<file path="config.mk">
export PLATFORM = ihp-sg13g2
export DESIGN_NAME = melody_sequencer_flat
export DESIGN_NICKNAME = d
export VERILOG_FILES = /design/src/rtl/melody_sequencer_pkg.sv /design/src/rtl/melody_sequencer_if.sv /design/src/rtl/melody_rom.sv /design/src/rtl/melody_sequencer.sv /design/src/flat_wrapper.sv
export SDC_FILE = /design/constraint.sdc
export NUM_CORES = 1
export LEC_CHECK = 0
export BUFFER_PORTS_ARGS = -buffer_cell sg13g2_buf_2
export CORE_ASPECT_RATIO = 0.6
export CORE_MARGIN = 20
export CORE_UTILIZATION = 35
export DETAILED_ROUTE_END_ITERATION = 8
export PLACE_DENSITY = 0.57
export SLEW_MARGIN = 20
export SYNTH_ARGS = -nofsm -noshare
export SYNTH_HDL_FRONTEND = slang
export SYNTH_SLANG_ARGS = --single-unit
export TNS_END_PERCENT = 30
</file>
<file path="constraint.sdc">
create_clock -name clk_in -period 1.5 [get_ports clk_in]
set_input_delay 0 -clock clk_in [delete_from_list [all_inputs] [get_ports clk_in]]
set_output_delay 0 -clock clk_in [all_outputs]
set_load 0.03 [all_outputs]
</file>
<file path="src/rtl/melody_sequencer_pkg.sv">
// melody_sequencer_pkg
//   Shared definitions for the melody sequencer slice:
//   - Beeper tone codes (rest, L1..H7, end marker)
//   - ROM word layout {tone[4:0], dur[2:0]}
//   - sequencer FSM state encoding
//   - small helpers for decoding and building ROM words
package melody_sequencer_pkg;

  localparam int TONE_W   = 5;
  localparam int DUR_W    = 3;
  localparam int WORD_W   = TONE_W + DUR_W;
  localparam int TONE_MSB = 7;
  localparam int TONE_LSB = 3;
  localparam int DUR_MSB  = 2;
  localparam int DUR_LSB  = 0;

  localparam logic [TONE_W-1:0] TONE_REST = 5'd0;
  localparam logic [TONE_W-1:0] TONE_L1   = 5'd1;
  localparam logic [TONE_W-1:0] TONE_L2   = 5'd2;
  localparam logic [TONE_W-1:0] TONE_L3   = 5'd3;
  localparam logic [TONE_W-1:0] TONE_L4   = 5'd4;
  localparam logic [TONE_W-1:0] TONE_L5   = 5'd5;
  localparam logic [TONE_W-1:0] TONE_L6   = 5'd6;
  localparam logic [TONE_W-1:0] TONE_L7   = 5'd7;
  localparam logic [TONE_W-1:0] TONE_M1   = 5'd8;
  localparam logic [TONE_W-1:0] TONE_M2   = 5'd9;
  localparam logic [TONE_W-1:0] TONE_M3   = 5'd10;
  localparam logic [TONE_W-1:0] TONE_M4   = 5'd11;
  localparam logic [TONE_W-1:0] TONE_M5   = 5'd12;
  localparam logic [TONE_W-1:0] TONE_M6   = 5'd13;
  localparam logic [TONE_W-1:0] TONE_M7   = 5'd14;
  localparam logic [TONE_W-1:0] TONE_H1   = 5'd15;
  localparam logic [TONE_W-1:0] TONE_H2   = 5'd16;
  localparam logic [TONE_W-1:0] TONE_H3   = 5'd17;
  localparam logic [TONE_W-1:0] TONE_H4   = 5'd18;
  localparam logic [TONE_W-1:0] TONE_H5   = 5'd19;
  localparam logic [TONE_W-1:0] TONE_H6   = 5'd20;
  localparam logic [TONE_W-1:0] TONE_H7   = 5'd21;
  localparam logic [TONE_W-1:0] TONE_END  = 5'd31;

  typedef enum logic [2:0] {
    ST_IDLE  = 3'd0,
    ST_FETCH = 3'd1,
    ST_LOAD  = 3'd2,
    ST_PLAY  = 3'd3,
    ST_GAP   = 3'd4,
    ST_END   = 3'd5
  } state_e;

  // Codes 22..30 are treated as rests, so only 1..21 actually sound.
  function automatic logic is_audible(input logic [TONE_W-1:0] t);
    return (t >= TONE_L1) && (t <= TONE_H7);
  endfunction

  function automatic logic [WORD_W-1:0] note(input logic [TONE_W-1:0] t,
                                             input logic [DUR_W-1:0]  d);
    return {t, d};
  endfunction

endpackage

</file>
<file path="src/rtl/melody_sequencer_if.sv">
// melody_sequencer_if
//   Control/Beeper-side bundle of the melody sequencer.
//   master : control logic (drives play/stop, observes status)
//   slave  : melody_sequencer (drives Beeper tone and status)
//   Signals: play, stop (1-cycle pulses); tone_en, tone[4:0] (to Beeper);
//            busy, note_idx[ADDR_W-1:0], done (status).
interface melody_sequencer_if
  import melody_sequencer_pkg::*;
#(
  parameter int ADDR_W = 5
);
  logic              play;
  logic              stop;
  logic              tone_en;
  logic [TONE_W-1:0] tone;
  logic              busy;
  logic [ADDR_W-1:0] note_idx;
  logic              done;

  modport master (output play, stop,
                  input  tone_en, tone, busy, note_idx, done);
  modport slave  (input  play, stop,
                  output tone_en, tone, busy, note_idx, done);
endinterface

</file>
<file path="src/rtl/melody_rom.sv">
// melody_rom
//   Synchronous note ROM, 2**ADDR_W x 8, one cycle read latency.
//   Word layout {tone[4:0], dur[2:0]}; unlisted addresses hold the end marker.
//   ROM_SEL picks the table: 0 = production tune, 1 = short check pattern,
//   2 = empty melody (end marker at address 0).
//   Ports: clk_in, rst_n_in (async, active low), i_addr, o_data.
module melody_rom
  import melody_sequencer_pkg::*;
#(
  parameter int ADDR_W  = 5,
  parameter int ROM_SEL = 0
) (
  input  logic              clk_in,
  input  logic              rst_n_in,
  input  logic [ADDR_W-1:0] i_addr,
  output logic [WORD_W-1:0] o_data
);

  logic [31:0]       w_idx;
  logic [WORD_W-1:0] w_word;
  logic [WORD_W-1:0] r_data;

  assign w_idx  = 32'(i_addr);
  assign o_data = r_data;

  always_comb begin
    w_word = note(TONE_END, 3'd0);
    case (ROM_SEL)
      1: begin
        case (w_idx)
          0:       w_word = note(TONE_M1,   3'd1);
          1:       w_word = note(TONE_REST, 3'd0);
          2:       w_word = note(TONE_H1,   3'd0);
          default: ;
        endcase
      end
      2: ;
      default: begin
        // Twinkle twinkle: 1 1 5 5 6 6 5- 4 4 3 3 2 2 1-
        case (w_idx)
          0:       w_word = note(TONE_M1, 3'd1);
          1:       w_word = note(TONE_M1, 3'd1);
          2:       w_word = note(TONE_M5, 3'd1);
          3:       w_word = note(TONE_M5, 3'd1);
          4:       w_word = note(TONE_M6, 3'd1);
          5:       w_word = note(TONE_M6, 3'd1);
          6:       w_word = note(TONE_M5, 3'd3);
          7:       w_word = note(TONE_M4, 3'd1);
          8:       w_word = note(TONE_M4, 3'd1);
          9:       w_word = note(TONE_M3, 3'd1);
          10:      w_word = note(TONE_M3, 3'd1);
          11:      w_word = note(TONE_M2, 3'd1);
          12:      w_word = note(TONE_M2, 3'd1);
          13:      w_word = note(TONE_M1, 3'd3);
          default: ;
        endcase
      end
    endcase
  end

  always_ff @(posedge clk_in or negedge rst_n_in) begin
    if (!rst_n_in) r_data <= '0;
    else           r_data <= w_word;
  end

endmodule

</file>
<file path="src/rtl/melody_sequencer.sv">
// melody_sequencer
//   Walks the note ROM and drives the Beeper's tone_en/tone inputs. Each note
//   sounds for (dur+1) tempo ticks, followed by a silent gap of GAP_CYC cycles
//   so repeated notes stay distinct. A tone code of 31 ends the melody.
//   Ports: clk_in, rst_n_in (async, active low), bus (melody_sequencer_if.slave:
//          play/stop in; tone_en, tone, busy, note_idx, done out).
//   Build option: define MELODY_LOOP_EN to repeat the melody until stop; an end
//   marker at address 0 still returns to IDLE.
module melody_sequencer
  import melody_sequencer_pkg::*;
#(
  parameter int CLK_HZ   = 12000000,
  parameter int TICK_DIV = 1499999,
  parameter int GAP_CYC  = 120000,
  parameter int ADDR_W   = 5,
  parameter int ROM_SEL  = 0
) (
  input  logic               clk_in,
  input  logic               rst_n_in,
  melody_sequencer_if.slave  bus
);

  localparam int DIV_W = (TICK_DIV > 0) ? $clog2(TICK_DIV + 1) : 1;
  localparam int GAP_W = (GAP_CYC > 1) ? $clog2(GAP_CYC) : 1;
  localparam logic [DIV_W-1:0]  DIV_LAST  = DIV_W'(TICK_DIV);
  localparam logic [GAP_W-1:0]  GAP_LAST  = GAP_W'(GAP_CYC - 1);
  localparam logic [ADDR_W-1:0] ADDR_LAST = '1;

  // The gap must exist and a tick may not exceed one second.
  if ((GAP_CYC < 1) || (TICK_DIV >= CLK_HZ)) begin : g_param_check
    $error("melody_sequencer: GAP_CYC must be >= 1 and TICK_DIV < CLK_HZ");
  end

  state_e             r_state;
  state_e             w_state_nxt;
  logic [ADDR_W-1:0]  r_addr;
  logic [TONE_W-1:0]  r_tone;
  logic [DUR_W-1:0]   r_dur;
  logic [DIV_W-1:0]   r_div;
  logic [DUR_W-1:0]   r_tick;
  logic [GAP_W-1:0]   r_gap;
  logic [WORD_W-1:0]  w_rom_word;
  logic [TONE_W-1:0]  w_rom_tone;
  logic [DUR_W-1:0]   w_rom_dur;
  logic               w_note_done;
  logic               w_gap_done;

  melody_rom #(
    .ADDR_W  (ADDR_W),
    .ROM_SEL (ROM_SEL)
  ) u_rom (
    .clk_in   (clk_in),
    .rst_n_in (rst_n_in),
    .i_addr   (r_addr),
    .o_data   (w_rom_word)
  );

  assign w_rom_tone  = w_rom_word[TONE_MSB:TONE_LSB];
  assign w_rom_dur   = w_rom_word[DUR_MSB:DUR_LSB];
  assign w_note_done = (r_div == DIV_LAST) && (r_tick == r_dur);
  assign w_gap_done  = (r_gap == GAP_LAST);

  always_comb begin
    w_state_nxt  = r_state;
    bus.tone_en  = 1'b0;
    bus.tone     = TONE_REST;
    bus.busy     = (r_state != ST_IDLE);
    bus.done     = 1'b0;
    bus.note_idx = r_addr;

    case (r_state)
      ST_IDLE:  if (bus.play && !bus.stop) w_state_nxt = ST_FETCH;
      ST_FETCH: w_state_nxt = ST_LOAD;
      ST_LOAD:  w_state_nxt = (w_rom_tone == TONE_END) ? ST_END : ST_PLAY;
      ST_PLAY: begin
        bus.tone_en = is_audible(r_tone);
        bus.tone    = r_tone;
        if (w_note_done) w_state_nxt = ST_GAP;
      end
      ST_GAP: begin
        if (w_gap_done) w_state_nxt = (r_addr == ADDR_LAST) ? ST_END : ST_FETCH;
      end
      ST_END: begin
        bus.done = 1'b1;
`ifdef MELODY_LOOP_EN
        // END is only reached at addr 0 via an end marker there: don't spin.
        w_state_nxt = (r_addr != '0) ? ST_FETCH : ST_IDLE;
`else
        w_state_nxt = ST_IDLE;
`endif
      end
      default:  w_state_nxt = ST_IDLE;
    endcase

    if (bus.stop && (r_state != ST_IDLE)) w_state_nxt = ST_IDLE;
  end

  always_ff @(posedge clk_in or negedge rst_n_in) begin
    if (!rst_n_in) begin
      r_state <= ST_IDLE;
      r_addr  <= '0;
      r_tone  <= TONE_REST;
      r_dur   <= '0;
      r_div   <= '0;
      r_tick  <= '0;
      r_gap   <= '0;
    end else begin
      r_state <= w_state_nxt;

      // note_idx reads 0 whenever the block is idle; a loop restarts at 0.
      if (w_state_nxt == ST_IDLE)
        r_addr <= '0;
      else if ((r_state == ST_GAP) && (w_state_nxt == ST_FETCH))
        r_addr <= r_addr + 1'b1;
      else if ((r_state == ST_END) && (w_state_nxt == ST_FETCH))
        r_addr <= '0;

      // Counters restart on PLAY entry so the first tick is full length.
      if ((r_state == ST_LOAD) && (w_state_nxt == ST_PLAY)) begin
        r_tone <= w_rom_tone;
        r_dur  <= w_rom_dur;
        r_div  <= '0;
        r_tick <= '0;
      end else if (r_state == ST_PLAY) begin
        if (r_div == DIV_LAST) begin
          r_div  <= '0;
          r_tick <= r_tick + 1'b1;
        end else begin
          r_div  <= r_div + 1'b1;
        end
      end

      if (r_state != ST_GAP) r_gap <= '0;
      else                   r_gap <= r_gap + 1'b1;
    end
  end

endmodule

</file>
<file path="src/flat_wrapper.sv">
// flat-port wrapper written by rule: the top's interface ports become plain ports
module melody_sequencer_flat import melody_sequencer_pkg::*;
#(
  parameter int CLK_HZ   = 12000000,
  parameter int TICK_DIV = 1499999,
  parameter int GAP_CYC  = 120000,
  parameter int ADDR_W   = 5,
  parameter int ROM_SEL  = 0
)
  (clk_in, rst_n_in, bus_play, bus_stop, bus_tone_en, bus_tone, bus_busy, bus_note_idx, bus_done);
  melody_sequencer_if #(.ADDR_W(ADDR_W)) bus_i ();
  input  logic clk_in;
  input  logic rst_n_in;
  input wire logic [$bits(bus_i.play)-1:0] bus_play;
  input wire logic [$bits(bus_i.stop)-1:0] bus_stop;
  output wire logic [$bits(bus_i.tone_en)-1:0] bus_tone_en;
  output wire logic [$bits(bus_i.tone)-1:0] bus_tone;
  output wire logic [$bits(bus_i.busy)-1:0] bus_busy;
  output wire logic [$bits(bus_i.note_idx)-1:0] bus_note_idx;
  output wire logic [$bits(bus_i.done)-1:0] bus_done;
  assign bus_i.play = bus_play;
  assign bus_i.stop = bus_stop;
  assign bus_tone_en = bus_i.tone_en;
  assign bus_tone = bus_i.tone;
  assign bus_busy = bus_i.busy;
  assign bus_note_idx = bus_i.note_idx;
  assign bus_done = bus_i.done;
  melody_sequencer #(.CLK_HZ(CLK_HZ), .TICK_DIV(TICK_DIV), .GAP_CYC(GAP_CYC), .ADDR_W(ADDR_W), .ROM_SEL(ROM_SEL)) u_core (.clk_in(clk_in), .rst_n_in(rst_n_in), .bus(bus_i));
endmodule
</file>
<file path="ihp-sg13g2_excerpts/config.mk">
# Some lines of ihp-sg13g2/config.mk
# The design's config.mk overrides what is set with ?=.
export DONT_USE_CELLS += \
sg13g2_lgcp_1 \
sg13g2_sighold \
sg13g2_slgcp_1 \
sg13g2_dfrbp_2
export IO_PLACER_V ?= Metal2
export IO_PLACER_H ?= Metal3
export CORE_MARGIN ?= 17.5
export PLACE_DENSITY ?= 0.65
export MIN_ROUTING_LAYER    ?= Metal2
export MAX_ROUTING_LAYER    ?= Metal5
</file>
<file path="ihp-sg13g2_excerpts/tech.lef">
# Some lines of ihp-sg13g2/lef/sg13g2_tech.lef
LAYER Metal1
  TYPE ROUTING ;
  DIRECTION HORIZONTAL ;
  PITCH 0.42 ;
  WIDTH 0.16 ;
END Metal1
LAYER Metal2
  TYPE ROUTING ;
  DIRECTION VERTICAL ;
  PITCH 0.48 ;
  WIDTH 0.20 ;
END Metal2
LAYER Metal3
  TYPE ROUTING ;
  DIRECTION HORIZONTAL ;
  PITCH 0.42 ;
  WIDTH 0.20 ;
END Metal3
LAYER Metal4
  TYPE ROUTING ;
  DIRECTION VERTICAL ;
  PITCH 0.48 ;
  WIDTH 0.20 ;
END Metal4
LAYER Metal5
  TYPE ROUTING ;
  DIRECTION HORIZONTAL ;
  PITCH 0.42 ;
  WIDTH 0.20 ;
END Metal5
# Some lines of ihp-sg13g2/lef/sg13g2_stdcell.lef
SITE CoreSite
  CLASS CORE ;
  SIZE 0.48 BY 3.78 ;
END CoreSite
</file>
<file path="ihp-sg13g2_excerpts/setRC.tcl">
# Some lines of ihp-sg13g2/setRC.tcl
# kohm/um and pF/um, for estimates until the routed wires are extracted.
set_layer_rc -layer Metal2 -resistance 2.53519E-03 -capacitance 1.69121E-04
set_layer_rc -layer Metal3 -resistance 1.54329E-03 -capacitance 1.82832E-04
set_layer_rc -layer Metal4 -resistance 6.31424E-04 -capacitance 1.66454E-04
set_layer_rc -layer Metal5 -resistance 6.84051E-04 -capacitance 8.57431E-05
set_wire_rc -signal -resistance 2.07259E-03 -capacitance 1.73072E-04
set_wire_rc -clock -resistance 2.48603E-03 -capacitance 1.44812E-04
</file>
<file path="ihp-sg13g2_excerpts/cells.lib">
/* An excerpt, not the whole library; the values are those that the flow read. It holds, for a
   selection of cell families, the type with the most total area after synthesis (run 1). It also
   covers part of the worst setup path after layout (run 1). Some of that path's arcs have their
   delay table, in full. Everything else is left out. */
/* ihp-sg13g2/lib/sg13g2_stdcell_typ_1p20V_25C.lib */
library (sg13g2_stdcell_typ_1p20V_25C) {
  delay_model : table_lookup;
  capacitive_load_unit (1,pf);
  leakage_power_unit : "1pW";
  time_unit : "1ns";
  voltage_unit : "1V";
  input_threshold_pct_fall : 50;
  input_threshold_pct_rise : 50;
  nom_temperature : 25;
  nom_voltage : 1.2;
  output_threshold_pct_fall : 50;
  output_threshold_pct_rise : 50;
  slew_lower_threshold_pct_fall : 20;
  slew_lower_threshold_pct_rise : 20;
  slew_upper_threshold_pct_fall : 80;
  slew_upper_threshold_pct_rise : 80;
  operating_conditions (sg13g2_stdcell_typ_1p20V_25C) {
    process : 1;
    temperature : 25;
    voltage : 1.2;
  }
  lu_table_template (TIMING_DELAY_7x7ds1) {
    variable_1 : input_net_transition;
    variable_2 : total_output_net_capacitance;
  }
  cell (sg13g2_dfrbpq_1) {
    area : 48.9888;
    cell_leakage_power : 510.516;
    pin (Q) {
      direction : "output";
      function : "IQ";
      timing () {
        related_pin : "CLK";
        timing_sense : non_unate;
        timing_type : rising_edge;
        cell_rise (TIMING_DELAY_7x7ds1) {
          index_1 ("0.0186, 0.0966, 0.174, 0.3294, 0.6408, 1.263, 2.5074");
          index_2 ("0.001, 0.0234, 0.039, 0.0648, 0.108, 0.18, 0.3");
          values ( \
            "0.156312, 0.221556, 0.264872, 0.336742, 0.456284, 0.655461, 0.98727", \
            "0.193883, 0.259702, 0.303134, 0.374646, 0.494267, 0.693571, 1.02603", \
            "0.219552, 0.28525, 0.328671, 0.400172, 0.519756, 0.718981, 1.05283", \
            "0.258003, 0.323679, 0.367198, 0.438686, 0.558207, 0.75734, 1.0894", \
            "0.313349, 0.378983, 0.422406, 0.494019, 0.613563, 0.812697, 1.14462", \
            "0.389671, 0.455303, 0.498808, 0.570266, 0.689911, 0.889149, 1.22102", \
            "0.492522, 0.55849, 0.601935, 0.673454, 0.793027, 0.992345, 1.32417" \
          );
        }
      }
    }
    pin (CLK) {
      direction : "input";
      capacitance : 0.00276968;
    }
    pin (D) {
      direction : "input";
      capacitance : 0.00141962;
    }
    pin (RESET_B) {
      direction : "input";
      capacitance : 0.00508666;
    }
    ff (IQ,IQN) {
      clear : "RESET_B'";
      clocked_on : "CLK";
      next_state : "D";
    }
  }
  cell (sg13g2_nand2_1) {
    area : 7.2576;
    cell_leakage_power : 81.2456;
    pin (Y) {
      direction : "output";
      function : "!(A*B)";
    }
    pin (A) {
      direction : "input";
      capacitance : 0.00288593;
    }
    pin (B) {
      direction : "input";
      capacitance : 0.00297812;
    }
  }
  cell (sg13g2_nor2_1) {
    area : 7.2576;
    cell_leakage_power : 82.9235;
    pin (Y) {
      direction : "output";
      function : "!(A+B)";
    }
    pin (A) {
      direction : "input";
      capacitance : 0.00304068;
    }
    pin (B) {
      direction : "input";
      capacitance : 0.00291906;
    }
  }
  cell (sg13g2_nor4_2) {
    area : 21.7728;
    pin (Y) {
      direction : "output";
      function : "!(A+B+C+D)";
      timing () {
        related_pin : "A";
        timing_sense : negative_unate;
        timing_type : combinational;
        cell_rise (TIMING_DELAY_7x7ds1) {
          index_1 ("0.0186, 0.0966, 0.174, 0.3294, 0.6408, 1.263, 2.5074");
          index_2 ("0.001, 0.0468, 0.078, 0.1296, 0.216, 0.36, 0.6");
          values ( \
            "0.111204, 0.386114, 0.570494, 0.875226, 1.38517, 2.23498, 3.65122", \
            "0.13666, 0.41212, 0.597162, 0.9026, 1.41326, 2.26325, 3.67965", \
            "0.153314, 0.431654, 0.616906, 0.92241, 1.43355, 2.28362, 3.69974", \
            "0.175937, 0.465974, 0.651832, 0.95763, 1.47227, 2.31937, 3.73643", \
            "0.202236, 0.523651, 0.715443, 1.02435, 1.53574, 2.3867, 3.80406", \
            "0.226634, 0.61119, 0.819002, 1.14323, 1.66535, 2.51877, 3.93516", \
            "0.251214, 0.738489, 0.981652, 1.3404, 1.89618, 2.77534, 4.20275" \
          );
        }
      }
    }
    pin (A) {
      direction : "input";
      capacitance : 0.00575888;
    }
    pin (B) {
      direction : "input";
      capacitance : 0.00571716;
    }
    pin (C) {
      direction : "input";
      capacitance : 0.00567206;
    }
    pin (D) {
      direction : "input";
      capacitance : 0.00553397;
    }
  }
  cell (sg13g2_xor2_1) {
    area : 14.5152;
    cell_leakage_power : 184.817;
    pin (X) {
      direction : "output";
      function : "(A^B)";
    }
    pin (A) {
      direction : "input";
      capacitance : 0.00574527;
    }
    pin (B) {
      direction : "input";
      capacitance : 0.00513561;
    }
  }
}
</file>
# The excerpt's cells in the synthesized netlist (run 1)
# synth_cell_usage
cell	n	total_area_um2
dfrbpq_1	63	3086.3
xor2_1	25	362.9
nor2_1	48	348.4
nand2_1	29	210.5
nor4_2	3	65.3
types not in the excerpt (22)	164	1716.4
all cells	332	5789.8

# Worst setup path after layout (run 1), arc by arc
# Extracted parasitics: loads include the wires, and delays are computed at the effective capacitance, not at the whole load.
# layout_path_start
kind	register -> register
launch_clk_at_ns	0.2870
# layout_arcs
cell	arc	edges	input_wire_delay_ns	input_transition_ns	output_load_pF	arc_delay_ns
dfrbpq_1	CLK -> Q	rise -> rise	0.0000	0.0260	0.0174	0.2074
nand3_1	C -> Y	rise -> fall	0.0002	0.0783	0.0130	0.1515
nor4_2	A -> Y	fall -> rise	0.0002	0.1311	0.0240	0.2827
nand4_1	C -> Y	rise -> fall	0.0006	0.2529	0.0097	0.2140
nor2_1	B -> Y	fall -> rise	0.0001	0.1540	0.0091	0.1257
o21ai_1	A1 -> Y	rise -> fall	0.0001	0.1097	0.0050	0.0951
buf_4	A -> X	fall -> fall	0.0000	0.0656	0.0252	0.1017
a21o_1	A2 -> X	fall -> fall	0.0006	0.0342	0.0030	0.1127
# layout_capture
arrival_ns	1.5796
required_time_ns	1.6744
setup_slack_ns	0.0949

==> results_dict.tcl, run 1 <==
set metrics [dict create \
    grtUsagemetal4_pct 0 \
    leakagePower_nw 587 \
    final.fill_count 934 \
    r2r_cells 7 \
    cts_root_buf "buf_8" \
    hold_depth 5 \
    core_area_um2 15600 \
    synth_top_area_cell "dfrbpq_1" \
    grt_overflow 0 \
    rows 25 \
    hold_path_class "input pin to flop" \
    drive_gt1_share_pct 10.4 \
    hold_start "bus_play" \
    ir_drop_mv 15.6 \
    arrival_ps 1580 \
    pwr_density_cell_nw_per_um2 689 \
    synth_cells 332 \
    dieArea_um2 28800 \
    cp_max_fo 5 \
    synth_cell_types 27 \
    critPathLaunchType "flop" \
    fin_setup_tns_ps 0 \
    regArea_um2 3090 \
    grt_max_degree 17 \
    ios 17 \
    maxSlewHeadroom_pct 89.9 \
    nNetsFinal 399 \
    grt_use_metal2_pct 9.93 \
    area_growth_pct 19.0 \
    routed_wl_um 9660 \
    fin_skew_ps 3.59 \
    antenna_left 0 \
    routabilityCongestion 0.476 \
    clk_latency_ps 290 \
    power_w 0.00475 \
    syn_nets 336 \
    cts_buffers 17 \
    violations "max-fanout violations" \
    syn_avg_cell_area_um2 17.4 \
    cap_violations 0 \
    synth_top_area_share_pct 53.3 \
    taps 0 \
    die_h_um 140 \
    avgViaCountPerCell 6.28 \
    first_global_vias 2665 \
    hold_viol_final 0 \
    status "finished with violations" \
    ys_seq_elements 63 \
    synth_warnings 1 \
    netlist_area_um2 5790 \
    wire_per_inst_um 24.5 \
    portBuffers 16 \
    start_util_pct 37.0 \
    clockBufferDepth 2 \
    worst_pin_slew_ps 253 \
    fin_crit_ps 1410 \
    whs_ps 54.9 \
    drv_slew 0 \
    max_freq_mhz 712 \
    htreeDepth 4 \
    use_metal3_pct 9.10 \
    antenna_found_initial 0 \
    grt_pass1_wl_um 15600 \
    cts_sinks 63 \
    cp-end-kind "flop" \
    die_x_um 206 \
    cts_tree "done" \
    period_share_pct 93.7 \
    worstSetupPathType "flop to flop" \
    multi_input_area_um2 2510 \
    track_usage_pct 4.75 \
    ys.flop_type "dfrbpq_1" \
    vias 2473 \
    setup_violations 0 \
    antenna_cells 0 \
    drcViolationCount 0 \
    ys_seq_area_share_pct 53.3 \
    crit_start "u_core.r_div[13]" \
    place_hpwl_um 7230 \
    grt_busiest_layer "Metal2" \
    r2r_start "u_core.r_div[13]" \
    synth_area_leaders "dfrbpq_1, xor2_1, nor2_1, nand2_1, xnor2_1" \
    drt-initial-drc-count 88 \
    worst_ep_required_time_ps 1670 \
    clkSlewWorstSetupHoldPaths_ps 30 \
    rsz0062_at_grt "no" \
    drv_fanout 1 \
    dr.pass1.iters 4 \
]
==> final timing paths <==
kind	slack, ps	endpoint
worst min-delay path	50	u_core.r_state[0]
worst max-delay path	90	u_core.bus.note_idx[1]
min in group asynchronous	320	u_core.r_tone[4]
max in group asynchronous	660	u_core.r_div[13]
worst max register to register	90	u_core.bus.note_idx[1]
worst min register to register	280	u_core.r_tone[1]
==> stage by stage <==
stage,utilization (%),worst slack (ps),area (um^2),cells
after floorplan,-,227,5790,332
after global placement,38.9,115,6090,373
after detailed placement,38.9,44.5,6090,373
after CTS,43.9,44.5,6870,393
after global routing,44.0,3.03,6890,394
final,44.0,94.9,6890,394
==> logic make-up (layout without fill, tap and decap cells) <==
kind of cell	Yosys count	in the layout	share of synthesized area, %
buffers and inverters	25	87	3.26
other	1	1	0.125
and+or+nand+nor	158	158	24.8
muxes	7	7	2.19
AOI/OAI and AO/OA	42	42	7.30
DFF	63	63	53.3
xor gates and xnor gates	36	36	9.03
==> synthesized netlist by cell type (5+ instances only) <==
library cell and instances:
dfrbpq_1 63, nor2_1 48, inv_1 14, xor2_1 25, nand4_1 14, nand3_1 14, nand2_1 29, xnor2_1 11
o21ai_1 15, nand2b_1 11, or2_1 6, a21oi_1 17, buf_1 9, and2_1 9, and4_1 7, nor3_1 5
mux2_1 7, a21o_1 7
==> state kept, by name (all words and copies together) (netlist names) <==
register,cells
u_core.bus.note_idx,5
u_core.r_div,21
u_core.r_dur,2
u_core.r_gap,17
u_core.r_state,3
u_core.r_tick,3
u_core.r_tone,5
u_core.u_rom.o_data,7
==> power breakdown <==
group / internal (W) / total [W] / switching [W]
Clock: 0.00159 / 0.00219 / 0.000592
Sequential: 0.00236 / 0.00239 / 0.0000368
Combinational: 0.0000710 / 0.000168 / 0.0000969
Total: 0.00402 / 0.00475 / 0.000725
==> worst max-delay path: stages, from the launching register on <==
cell	delay, ps
dfrbpq_1	210
nand3_1	150
nor4_2	280
nand4_1	210
nor2_1	130
o21ai_1	100
buf_4	100
a21o_1	110
==> metal layers <==
layer	wire length, um	vias up	part of all wire [%]
Metal4	53	2	0.55
Metal1	-	1311	-
Metal3	5000	21	52
Metal2	4600	1139	48
Metal5	6	-	0.062
==> area by class of cell <==
| type | count | area share, % |
|---|---|---|
| sequential | 63 | 44.8 |
| multi-input combinational | 243 | 36.4 |
| clock buffer | 17 | 10.9 |
| timing repair buffer | 55 | 6.64 |
| inverter | 14 | 1.11 |
| tie | 1 | 0.105 |
| clock inverter | 1 | 0.0790 |
==> layout by cell type, fill, tap and decap left out, types with 2 or more instances in the layout <==
| master | n |
|---|---|
| a221oi_1 | 3 |
| buf_1 | 34 |
| nand3_1 | 14 |
| a21o_1 | 7 |
| o21ai_1 | 15 |
| nand2b_1 | 11 |
| a21oi_1 | 17 |
| nor3_1 | 5 |
| nand2_1 | 29 |
| xor2_1 | 25 |
| nand3b_1 | 3 |
| nand4_1 | 14 |
| dfrbpq_1 | 63 |
| nor2_1 | 48 |
| and2_1 | 9 |
| buf_2 | 18 |
| buf_16 | 16 |
| dlygate4sd3_1 | 2 |
| and4_1 | 6 |
| nor4_2 | 3 |
| inv_1 | 15 |
| xnor2_1 | 11 |
| mux2_1 | 7 |
| or2_1 | 6 |
| nor4_1 | 3 |
| and3_1 | 3 |
==> repair_timing <==
| action | 4_1_cts | 5_1_grt |
|---|---|---|
| resized for setup | 0 | 3 |
| hold buffers | 2 | 0 |
| endpoints found under the setup margin | 0 | 13 |
| setup buffers | 0 | 1 |
| endpoints found under the hold margin | 6 | 0 |
Power figures use the tool's default switching activity.
==> run 2, diff against run 1 <==
--- a/config.mk
+++ b/config.mk
@@ -5,12 +5,13 @@
 export SDC_FILE = /design/constraint.sdc
 export NUM_CORES = 1
 export LEC_CHECK = 0
-export BUFFER_PORTS_ARGS = -buffer_cell sg13g2_buf_2
+export BUFFER_PORTS_ARGS = -buffer_cell sg13g2_buf_4
 export CORE_ASPECT_RATIO = 0.6
 export CORE_MARGIN = 20
 export CORE_UTILIZATION = 35
 export DETAILED_ROUTE_END_ITERATION = 8
 export PLACE_DENSITY = 0.57
+export SKIP_LAST_GASP = 1
 export SLEW_MARGIN = 20
 export SYNTH_ARGS = -nofsm -noshare
 export SYNTH_HDL_FRONTEND = slang
==> results_dict.tcl, run 2 (synthesis results as in run 1) <==
set metrics [dict create \
    status "finished with violations" \
    violations "max-fanout violations" \
    leakagePower_nw 583 \
    cts_tree "done" \
    antenna_found_initial 0 \
    rsz0062_at_grt "yes" \
    portBuffers 16 \
    period_share_pct 95.1 \
    max_freq_mhz 701 \
    dp_slack_ps 26.4 \
    layout_setup_ws_ps 73.8 \
    critPathLaunchType "flop" \
    htreeDepth 4 \
    drt-initial-drc-count 123 \
    area_growth_pct 21.0 \
    vias 2457 \
    final_util_pct 44.8 \
    regMostFlops "u_core.r_div" \
    max_stage_delay_ps 230 \
    cp_max_fo 6 \
    most-common-layout-cells "dfrbpq_1, nor2_1, buf_1" \
    die_h_um 140 \
    ir_drop_mv 14.4 \
    clockBufferDepth 2 \
    worst_pin_slew_ps 234 \
    antenna_left 0 \
    routed_wl_um 9750 \
    fin_crit_ps 1430 \
    maxSlewHeadroom_pct 90.7 \
    dp.cells 375 \
    cts_root_buf "buf_8" \
    fin_cells 397 \
    cp-end-kind "flop" \
    arrival_ps 1600 \
    first_global_vias 2598 \
    r2r_cells 7 \
    grt_overflow 0 \
    path_buf_inv 1 \
    taps 0 \
    pwr_density_cell_nw_per_um2 679 \
    dr.pass1.iters 4 \
    antenna_cells 0 \
    clkSlewWorstSetupHoldPaths_ps 30 \
    routabilityCongestion 0.475 \
    cts_buffers 17 \
    start_util_pct 37.0 \
    nNetsFinal 402 \
    cap_violations 0 \
    die_x_um 206 \
    fin_skew_ps 7.10 \
    avgViaCountPerCell 6.19 \
    wire_per_inst_um 24.6 \
    crit_slowest_cell "a221oi_1" \
    fin_setup_tns_ps 0 \
    grt_pass1_wl_um 15700 \
    final_common_cell "dfrbpq_1" \
    cp_top_family "simple AND/OR/NAND/NOR gates" \
    clk_latency_ps 290 \
    setup_violations 0 \
    cp_cell_sequence "and4_1 -> and3_1 -> nand3_1 -> a221oi_1 -> o21ai_1 -> buf_4 -> a21o_1" \
    core_area_um2 15600 \
    power_w 0.00476 \
    drv_fanout 1 \
    cts_sinks 63 \
    drive_gt1_share_pct 9.82 \
    drcViolationCount 0 \
    largest_reg_flops 21 \
    track_usage_pct 4.82 \
    place_hpwl_um 7270 \
    cp.depth 7 \
    cts_resized 0 \
    ios 17 \
    hold_viol_final 0 \
    worstSetupPathType "flop to flop" \
    drv_slew 0 \
    rows 25 \
    worst_ep_required_time_ps 1670 \
    dieArea_um2 28800 \
    hold_path_class "input pin to async pin" \
    grt_max_degree 17 \
]
[run 2: changes by cell type in the layout (fill, tap and decap cells not counted)]
cell           change
buf_2             -16
buf_4             +16
buf_1              +2
and3_1             +1
and3_2             -1
and4_1             +1
and4_2             -1
dlygate4sd3_1      +1
[run 2: metal layers]
metal,routed length (um),share of wire (%),GRT usage (%)
Metal3,4940,51,8.98
Metal5,0,0,0
Metal2,4740,49,10.4
Metal4,71,0.73,0
[run 2: metrics by stage]
step	cell area (um^2)	hold slack, ps
floorplan	5790	97.0
detailed placement	6190	216
finish	7010	285
CTS	6990	295
global route	7010	284
global placement	6190	213
[run 2: what timing repair did]
item	CTS	global route
endpoints found under the hold margin	5	0
endpoints found under the setup margin	0	9
setup buffers	0	1
hold buffers	3	0
[run 2: worst reg2reg max path, delay by kind of cell, from the launching register on]
kind,cells,stage delay [ps]
simple gates,3,530
flops,1,220
buf+inv,1,110
compound gates,3,450
[run 2: cell type report]
class	count	area, um^2
Fill cell	931	8640
Clock inverter	1	5.44
Timing Repair Buffer	58	575
Multi-Input combinational cell	243	2510
Sequential cell	63	3090
Clock buffer	17	749
Inverter	14	76.2
Tie cell	1	7.26
[run 2: power breakdown]
part / switching (W) / internal [W]
sequential: 0.0000422 / 0.00236
combinational: 0.0000932 / 0.0000770
clock: 0.000593 / 0.00159
[run 2: path summary, 6_finish.rpt]
check | from | end | slack (ps)
setup / recovery | u_core.r_gap[0] | u_core.bus.note_idx[1] | 70
hold / removal | rst_n_in | u_core.r_div[3] | 290
setup reg to reg | u_core.r_gap[0] | u_core.bus.note_idx[1] | 70
hold reg to reg | u_core.u_rom.o_data[4] | u_core.r_tone[1] | 290
max in group asynchronous | rst_n_in | u_core.r_state[0] | 660
min in group clk_in | u_core.u_rom.o_data[4] | u_core.r_tone[1] | 290
==> run 3, diff against run 2 <==
--- a/config.mk
+++ b/config.mk
@@ -8,12 +8,13 @@
 export BUFFER_PORTS_ARGS = -buffer_cell sg13g2_buf_4
 export CORE_ASPECT_RATIO = 0.6
 export CORE_MARGIN = 20
-export CORE_UTILIZATION = 35
+export CORE_UTILIZATION = 40
 export DETAILED_ROUTE_END_ITERATION = 8
-export PLACE_DENSITY = 0.57
+export PLACE_DENSITY = 0.62
 export SKIP_LAST_GASP = 1
 export SLEW_MARGIN = 20
 export SYNTH_ARGS = -nofsm -noshare
 export SYNTH_HDL_FRONTEND = slang
+export SYNTH_HIERARCHICAL = 1
 export SYNTH_SLANG_ARGS = --single-unit
 export TNS_END_PERCENT = 30
==> results_dict.tcl, run 3 <==
set metrics [dict create \
    max_freq_mhz 698 \
    portBuffers 16 \
    dr.pass1.iters 4 \
    most-common-layout-cells "dfrbpq_1, nor2_1, buf_1" \
    rows 24 \
    clkSlewWorstSetupHoldPaths_ps 30 \
    crit_slowest_cell "dfrbpq_1" \
    ir_drop_mv 7.21 \
    die_x_um 199 \
    cts_setup_buffers 0 \
    syn_nets 364 \
    routabilityCongestion 0.498 \
    violations "max-fanout violations" \
    maxSlewHeadroom_pct 87.4 \
    core_area_um2 14400 \
    worst_ep_required_time_ps 1660 \
    drive_gt1_share_pct 11.4 \
    clockBufferDepth 2 \
    wl_metal4_um 171 \
    synth_cells 360 \
    drv_fanout 1 \
    vias 2695 \
    grt_max_degree 17 \
    final_common_cell "dfrbpq_1" \
    leakagePower_nw 491 \
    cts_tree "done" \
    cp_cell_sequence "and4_1 -> and2_1 -> nand4_1 -> a221oi_1 -> buf_2 -> mux2_1 -> a21oi_1" \
    worst_pin_slew_ps 316 \
    dieArea_um2 26900 \
    fin_skew_ps 5.05 \
    ios 17 \
    fin_crit_ps 1430 \
    synth_top_area_share_pct 51.8 \
    fin_cells 428 \
    pwr_density_cell_nw_per_um2 678 \
    arrival_ps 1590 \
    ys.flop_type "dfrbpq_1" \
    largest_reg_flops 21 \
    area_growth_pct 21.6 \
    hold_path_class "input pin to async pin" \
    track_usage_pct 5.56 \
    place_hpwl_um 8070 \
    cts_root_buf "buf_8" \
    htreeDepth 4 \
    ys_seq_area_share_pct 51.8 \
    netlist_area_um2 6050 \
    antenna_cells 0 \
    drcViolationCount 0 \
    nNetsFinal 434 \
    dp_slack_ps 40.6 \
    start_util_pct 42.1 \
    cp_max_fo 6 \
    max_stage_delay_ps 220 \
    setup_violations 0 \
    status "finished with violations" \
    critPathLaunchType "flop" \
    cts_buffers 17 \
    drt-initial-drc-count 135 \
    drv_slew 0 \
    antenna_left 0 \
    synth_cell_types 31 \
    placed_cell_area_um2 6550 \
    cp-end-kind "flop" \
    ys_seq_elements 64 \
    metal2_length_um 4790 \
    die_h_um 135 \
    wire_per_inst_um 25.1 \
    dr_wl_metal3_um 5760 \
    synth_area_leaders "dfrbpq_1, nor2_1, nand2_1, xor2_1, mux2_1" \
    synth_warnings 5 \
    period_share_pct 95.5 \
    synth_common_cells "dfrbpq_1, nor2_1, nand2_1" \
    fin_area_um2 7360 \
    hold_viol_final 0 \
    first_global_vias 2878 \
    rsz0062_at_grt "yes" \
    regMostFlops "u_core/r_div" \
    antenna_found_initial 0 \
    synth_top_area_cell "dfrbpq_1" \
    worstSetupPathType "flop to flop" \
    grt_overflow 0 \
    grt_pass1_wl_um 17100 \
    clk_latency_ps 290 \
    cts_sinks 64 \
    cap_violations 0 \
    layout_setup_ws_ps 67.6 \
    syn_avg_cell_area_um2 16.8 \
    taps 0 \
    cp_top_family "simple AND/OR/NAND/NOR gates" \
    dp.cells 410 \
    path_buf_inv 1 \
    avgViaCountPerCell 6.30 \
    yosysMostFrequentCell "dfrbpq_1" \
    routed_wl_um 10700 \
]
==> run 3: changes by cell type in the layout (fill, tap and decap cells not counted), sizes merged, moves of 4 or more <==
| cell | change |
|---|---|
| nand4 | -4 |
| xnor2 | +5 |
| and2 | +7 |
| mux2 | +6 |
| nor2b | +4 |
| xor2 | -8 |
| buf | +7 |
| nor3 | +10 |
| nand2 | +5 |
| or2 | -5 |
| o21ai | +4 |
==> run 3: routing by layer <==
layer   part of all wire, %  global-route usage, %  up-vias
Metal3                   54                   10.8       40
Metal1                    -                      -     1417
Metal5                    0                      0        -
Metal4                  1.6                  0.137        0
Metal2                   45                   11.4     1238
==> run 3: worst paths after layout <==
kind | startpoint | to | slack (ps) | depth (start not counted)
setup / recovery | u_core/r_div[0] | u_core/bus.note_idx[0] | 70 | 7
hold / removal | rst_n_in | u_core/bus.note_idx[0] | 50 | 2
setup reg to reg | u_core/r_div[0] | u_core/bus.note_idx[0] | 70 | 7
hold reg to reg | u_core/u_rom/o_data[1] | u_core/r_dur[1] | 310 | 1
max in group asynchronous | rst_n_in | u_core/r_gap[11] | 1050 | 3
min in group clk_in | bus_play | u_core/r_state[0] | 130 | 6
==> run 3: worst register-to-register path, stage by stage (launching register included) <==
cell      delay [ps]
dfrbpq_1         220
and4_1           200
and2_1           120
nand4_1          170
a221oi_1         180
buf_2            160
mux2_1           180
a21oi_1           80
==> run 3: cell type report <==
class                   instances  area, um^2
flip-flops and latches         64        3140
inverters                      13        70.8
multi-input cells             269        2770
tie cells                       2        14.5
clock buffers                  17         749
repair buffers                 63         613
fillers                       774        7010
==> run 3: power by group <==
| group | switching, W | internal (W) |
|---|---|---|
| Clock | 0.000611 | 0.00159 |
| Combinational | 0.000134 | 0.000122 |
| Sequential | 0.0000713 | 0.00246 |
| Total | 0.000816 | 0.00417 |
==> run 3: cells by family after synthesis <==
logic type | count (synthesis) | synth area share, %
AND/OR/NAND/NOR | 181 | 26.5
flip-flops | 64 | 51.8
AO/OA/AOI/OAI | 42 | 6.87
XOR/XNOR | 33 | 7.92
buffers and inverters | 25 | 2.76
multiplexers | 13 | 3.90
other | 2 | 0.240
==> run 3: per-stage QoR <==
step	hold slack [ps]	setup TNS [ps]	utilization (%)	power [W]
final	52.3	0	51.2	0.00499
after detailed placement	163	0	45.6	0.00280
after global placement	165	0	45.6	0.00279
after floorplan	52.7	0	-	0.00269
after global routing	48.0	-1.37	51.2	0.00511
after CTS	55.2	0	50.9	0.00501
==> run 3: timing repair <==
action | 4_1_cts | 5_1_grt
hold buffers | 1 | 0
resized for setup | 1 | 6
hold endpoints to repair | 5 | 0
endpoints found under the setup margin | 3 | 10
gates cloned | 0 | 0
pin swaps | 0 | 1
